[src/rtl/ssb_combiner.sv]
// ============================================================================
// Module   : ssb_combiner
// Purpose  : Combines I*cos / Q*sin products into a rounded, saturated,
//            offset-binary SSB sample, buffered in a FWFT FIFO.
// Revision : 1.0 - initial release
// ============================================================================
`default_nettype none

module ssb_combiner #(
  parameter int OUT_W      = 16,
  parameter int SHIFT      = 16,
  parameter int FIFO_DEPTH = 8,
  parameter int CNT_W      = 16
) (
  input  logic                            M100CLK,
  input  logic                            reset,
  input  logic [31:0]                     i_prod,
  input  logic [31:0]                     q_prod,
  input  logic                            in_valid,
  output logic                            in_ready,
  input  logic                            sideband_sel,
  output logic [OUT_W-1:0]                out_data,
  output logic                            out_valid,
  input  logic                            out_ready,
  input  logic                            clr_stats,
  output logic [CNT_W-1:0]                sat_count,
  output logic                            sat_sticky,
  output logic [$clog2(FIFO_DEPTH):0]     fifo_level
);

  localparam int AW    = $clog2(FIFO_DEPTH);
  localparam int LVL_W = AW + 1;

  localparam logic [33:0]        c_half = 34'(1) << (SHIFT - 1);
  localparam logic signed [33:0] c_max  = 34'((1 << (OUT_W - 1)) - 1);
  localparam logic signed [33:0] c_min  = -c_max - 34'sd1;
  localparam logic [OUT_W-1:0]   c_mid  = {1'b1, {(OUT_W-1){1'b0}}};
  localparam logic [LVL_W:0]     c_depth = (LVL_W+1)'(FIFO_DEPTH);

  logic                    r_v1, r_v2;
  logic [32:0]             r_s1;
  logic signed [33:0]      r_s2;
  logic [OUT_W-1:0]        r_mem [FIFO_DEPTH];
  logic [AW-1:0]           r_wptr, r_rptr;
  logic [LVL_W-1:0]        r_level;
  logic [CNT_W-1:0]        r_sat_count;
  logic                    r_sat_sticky;

  logic                    w_accept;
  logic [LVL_W:0]          w_occ;
  logic [32:0]             w_a, w_b, w_s1;
  logic [33:0]             w_rnd;
  logic signed [33:0]      w_s2;
  logic                    w_hi, w_lo;
  logic [OUT_W-1:0]        w_clamped, w_word;
  logic                    w_sat_evt;
  logic                    w_wr, w_rd;

  // Conservative: pending pipeline entries reserve FIFO space, reads ignored.
  assign w_occ    = {1'b0, r_level} + (LVL_W+1)'(r_v1) + (LVL_W+1)'(r_v2);
  assign in_ready = (w_occ < c_depth);
  assign w_accept = in_valid & in_ready;

  assign w_a  = {i_prod[31], i_prod};
  assign w_b  = {q_prod[31], q_prod};
  assign w_s1 = sideband_sel ? (w_a + w_b) : (w_a - w_b);

  assign w_rnd = {r_s1[32], r_s1} + c_half;
  assign w_s2  = $signed(w_rnd) >>> SHIFT;

  assign w_hi      = (r_s2 > c_max);
  assign w_lo      = (r_s2 < c_min);
  assign w_clamped = w_hi ? c_max[OUT_W-1:0] :
                     w_lo ? c_min[OUT_W-1:0] : r_s2[OUT_W-1:0];
  assign w_word    = {~w_clamped[OUT_W-1], w_clamped[OUT_W-2:0]};
  assign w_sat_evt = r_v2 & (w_hi | w_lo);

  assign w_wr = r_v2;
  assign w_rd = out_valid & out_ready;

  assign out_valid  = (r_level != '0);
  assign out_data   = out_valid ? r_mem[r_rptr] : c_mid;
  assign fifo_level = r_level;
  assign sat_count  = r_sat_count;
  assign sat_sticky = r_sat_sticky;

  always_ff @(posedge M100CLK or posedge reset) begin
    if (reset) begin
      r_v1 <= 1'b0;
      r_v2 <= 1'b0;
      r_s1 <= '0;
      r_s2 <= '0;
    end else begin
      r_v1 <= w_accept;
      r_v2 <= r_v1;
      if (w_accept) r_s1 <= w_s1;
      if (r_v1)     r_s2 <= w_s2;
    end
  end

  // Storage needs no reset: out_data is masked to mid-scale while empty.
  always_ff @(posedge M100CLK) begin
    if (w_wr) r_mem[r_wptr] <= w_word;
  end

  always_ff @(posedge M100CLK or posedge reset) begin
    if (reset) begin
      r_wptr  <= '0;
      r_rptr  <= '0;
      r_level <= '0;
    end else begin
      if (w_wr) r_wptr <= r_wptr + AW'(1);
      if (w_rd) r_rptr <= r_rptr + AW'(1);
      case ({w_wr, w_rd})
        2'b10:   r_level <= r_level + LVL_W'(1);
        2'b01:   r_level <= r_level - LVL_W'(1);
        default: r_level <= r_level;
      endcase
    end
  end

  always_ff @(posedge M100CLK or posedge reset) begin
    if (reset) begin
      r_sat_count  <= '0;
      r_sat_sticky <= 1'b0;
    end else if (clr_stats) begin
      r_sat_count  <= '0;
      r_sat_sticky <= 1'b0;
    end else if (w_sat_evt) begin
      r_sat_sticky <= 1'b1;
      if (r_sat_count != '1) r_sat_count <= r_sat_count + CNT_W'(1);
    end
  end

endmodule

`default_nettype wire

[config.mk]
export PLATFORM = ihp-sg13g2
export DESIGN_NAME = ssb_combiner
export DESIGN_NICKNAME = d
export VERILOG_FILES = /design/src/rtl/ssb_combiner.sv
export SDC_FILE = /design/constraint.sdc
export NUM_CORES = 1
export LEC_CHECK = 0
export ABC_CLOCK_PERIOD_IN_PS = 2600
export BUFFER_PORTS_ARGS = -buffer_cell sg13g2_buf_4
export CELL_PAD_IN_SITES_DETAIL_PLACEMENT = 1
export CELL_PAD_IN_SITES_GLOBAL_PLACEMENT = 2
export CORE_MARGIN = 30
export CORE_UTILIZATION = 42
export CTS_BUF_LIST = sg13g2_buf_16
export DETAILED_ROUTE_END_ITERATION = 6
export GPL_ROUTABILITY_DRIVEN = 0
export HOLD_SLACK_MARGIN = 0.06
export PLACE_DENSITY_LB_ADDON = 0.1
export SETUP_SLACK_MARGIN = 0.5
export SYNTH_ARGS = -nofsm -noshare
export SYNTH_HDL_FRONTEND = slang
export SYNTH_SLANG_ARGS = --single-unit
[constraint.sdc]
create_clock -name M100CLK -period 2.6 [get_ports M100CLK]
set_input_delay 0 -clock M100CLK [delete_from_list [all_inputs] [get_ports M100CLK]]
set_output_delay 0 -clock M100CLK [all_outputs]
set_load 0.03 [all_outputs]
==> flow_metrics.env <==
export IMPL_grt_pass1_wl_um=74300
export IMPL_clk_root_buffer_cell="buf_16"
export IMPL_antenna_found_initial=0
export IMPL_drv_slew=0
export IMPL_final_hold_viol_count=0
export IMPL_io_pins=109
export IMPL_die_w_um=291
export IMPL_synth_seq_area_share_pct=42.3
export IMPL_grt_max_degree=17
export IMPL_max_freq_ghz=0.466
export IMPL_drive_gt1_share_pct=12.7
export IMPL_worstHoldStart="i_prod[16]"
export IMPL_path_clk_slew_ns=0.02
export IMPL_worstPathMaxFanout=4
export IMPL_worstSetupEndpointType="register"
export IMPL_worst_slack_ns=0.453
export IMPL_syn_area_sq_mm=0.0223
export IMPL_vias_per_cell=6.09
export IMPL_period_minus_slack_ns=2.15
export IMPL_dieArea_sq_mm=0.0845
export IMPL_port_buffers=108
export IMPL_finalCritPeriodShare_pct=82.6
export IMPL_crit_required_ns=2.77
export IMPL_cts_tree="done"
export IMPL_area_growth_pct=23.4
export IMPL_rsz0062_at_grt="true"
export IMPL_final_nets=1722
export IMPL_rows=60
export IMPL_die_h_um=291
export IMPL_synth_top_cell_area_share_pct=42.3
export IMPL_maxCapViolations=0
export IMPL_postRouteAntennaNets=0
export IMPL_syn_inst=1320
export IMPL_insertedDiodeCount=0
export IMPL_fp_coreArea_sq_mm=0.0521
export IMPL_drt_first_pass_iters=6
export IMPL_synth_most_common_cell="dfrbpq_1"
export IMPL_final_setup_tns_ns=0
export IMPL_fin_skew_ns=0.0263
export IMPL_initial_core_util_pct=42.8
export IMPL_total_power_mw=14.7
export IMPL_crit_start="q_prod[9]"
export IMPL_drv_fanout=1
export IMPL_synth_common_cells="dfrbpq_1 (193), mux2_1 (134), o21ai_1 (105)"
export IMPL_status="complete, but fails checks"
export IMPL_relSlewSlack_pct=75.2
export IMPL_cts_sinks=193
export IMPL_vias=10100
export IMPL_ys_ff_latch=193
export IMPL_worst_pin_slew_ns=0.622
export IMPL_ys_top_cells_by_area="dfrbpq_1 (42%), mux2_1 (11%), mux4_1 (5.5%)"
export IMPL_n_fill_cell=3370
export IMPL_htree_levels=5
export IMPL_pre_cts_slack_ns=0.00911
export IMPL_start_kind="input port"
export IMPL_synth_area_per_cell_sq_um=16.9
export IMPL_crit_type="in2reg"
export IMPL_first_global_vias=11000
export IMPL_overflow=0
export IMPL_powerDensity_mw_per_mm2=534
export IMPL_insertion_delay_ns=0.30
export IMPL_cts_buffers=49
export IMPL_setup_viol=0
export IMPL_ys_types=39
export IMPL_p_leak_nw=1590
export IMPL_route_detailed_drc=0
export IMPL_dp_hpwl_um=36000
export IMPL_violations="fanout limit"
export IMPL_synth_area_leader_cell="dfrbpq_1"
export IMPL_clockBufferDepth=3
export IMPL_dr_first_iter_drc_count=392
export IMPL_yosys_warnings=1
export IMPL_rr_startpoint="r_s1[15]$_DFFE_PP0P_"
export IMPL_grt_usage_pct=7.28
export IMPL_drt_total_wl_um=47000
export IMPL_well_tap_count=0
export IMPL_hold_class="in2reg"
export IMPL_wl_per_cell_um=28.5
export IMPL_cp_arrival_ns=2.32
export IMPL_vdd_drop_max_mv=16.2
export IMPL_ys_flop_type="dfrbpq_1"
## worst max-delay path: stages
cell and delay, ns:
buf_16 0.06, nor4_2 0.21, and4_2 0.29, buf_8 0.10, mux2_1 0.15, a221oi_1 0.17, inv_2 0.06, and3_2 0.10
or3_1 0.16, a221oi_1 0.14, buf_2 0.13, a21oi_2 0.09, nor3_2 0.14, or3_1 0.13, a22oi_1 0.10, buf_1 0.09
o21ai_1 0.08, nand4_1 0.11
## area by class of cell
| type | count | area (sq um) | share of cell area, % |
|---|---|---|---|
| tie | 128 | 929 | 3.37 |
| inverter | 52 | 288 | 1.05 |
| sequential | 193 | 9450 | 34.3 |
| timing repair buffer | 280 | 3140 | 11.4 |
| clock inverter | 1 | 5.44 | 0.0197 |
| clock buffer | 49 | 2220 | 8.06 |
| multi-input combinational | 948 | 11500 | 41.8 |
## sequential cells by signal, indices dropped and copies added (netlist names)
| name | cells |
|---|---|
| r_s1 | 18 |
| r_s2 | 18 |
| sat_sticky | 1 |
| r_mem | 128 |
| r_wptr | 3 |
| r_v2 | 1 |
| r_rptr | 3 |
| fifo_level | 4 |
| sat_count | 16 |
| r_v1 | 1 |
## stage by stage
stage / cell area (sq um) / util [%] / instances / hold slack (ns)
4_1_cts: 27100 / 51.9 / 1623 / 0.0709
5_1_grt: 27600 / 52.9 / 1651 / 0.0603
6_report: 27600 / 52.9 / 1651 / 0.107
2_1_floorplan: 23300 / - / 1447 / 0.178
3_3_place_gp: 24500 / 47.1 / 1546 / 0.158
3_5_place_dp: 24500 / 47.1 / 1546 / 0.162
## cells by family (layout without fill, tap and decap cells)
logic type                count (synthesis)  after routing  synth area share [%]
buffers and inverters                   178            382                  6.47
other                                     1            128                0.0325
xor gates and xnor gates                 90             90                  5.85
muxes                                   166            166                  16.3
AOI/OAI and AO/OA                       258            258                  11.4
and+or+nand+nor                         434            434                  17.5
DFF                                     193            193                  42.3
## placed cells by master (no fill, tap or decap), types with 50 or more instances in the layout
master,n
dfrbpq_1,193
buf_1,142
mux2_1,134
tiehi,128
buf_4,107
o21ai_1,105
nor2_1,95
a21oi_1,93
nand2_1,85
xnor2_1,57
nand3_1,51
buf_16,51
inv_1,50
## per-layer routing
| metal | vias up | wire (um) | global-route usage, % |
|---|---|---|---|
| Metal2 | 4655 | 26700 | 18.5 |
| Metal3 | 61 | 20100 | 11.4 |
| Metal5 | - | 0 | 0 |
| Metal1 | 5336 | - | - |
| Metal4 | 0 | 246 | 0 |
## power by group
part | switching, mW | internal [mW] | total [mW]
combinational | 2.21 | 2.26 | 4.47
clock | 1.08 | 2.73 | 3.81
sequential | 0.610 | 5.84 | 6.45
## what timing repair did
action | 4_1_cts | 5_1_grt
hold buffers | 9 | 5
endpoints found under the hold margin | 25 | 6
resized for setup | 5 | 33
setup buffers | 18 | 23
pin swaps | 10 | 35
setup endpoints to repair | 7 | 14
gates cloned | 0 | 0
## worst paths after layout
check | to | slack, ns | cells after the start
min | r_s1[16]$_DFFE_PP0P_ | 0.11 | 4
max reg2reg | r_s2[16]$_DFFE_PP0P_ | 0.66 | 11
min in group asynchronous | fifo_level[3]$_DFFE_PP0P_ | 0.41 | 3
max in group asynchronous | r_s1[16]$_DFFE_PP0P_ | 1.43 | 6
min reg2reg | r_s1[25]$_DFFE_PP0P_ | 0.28 | 2
max | r_s1[31]$_DFFE_PP0P_ | 0.45 | 18
Note: power is estimated with default switching activity, not from simulation.
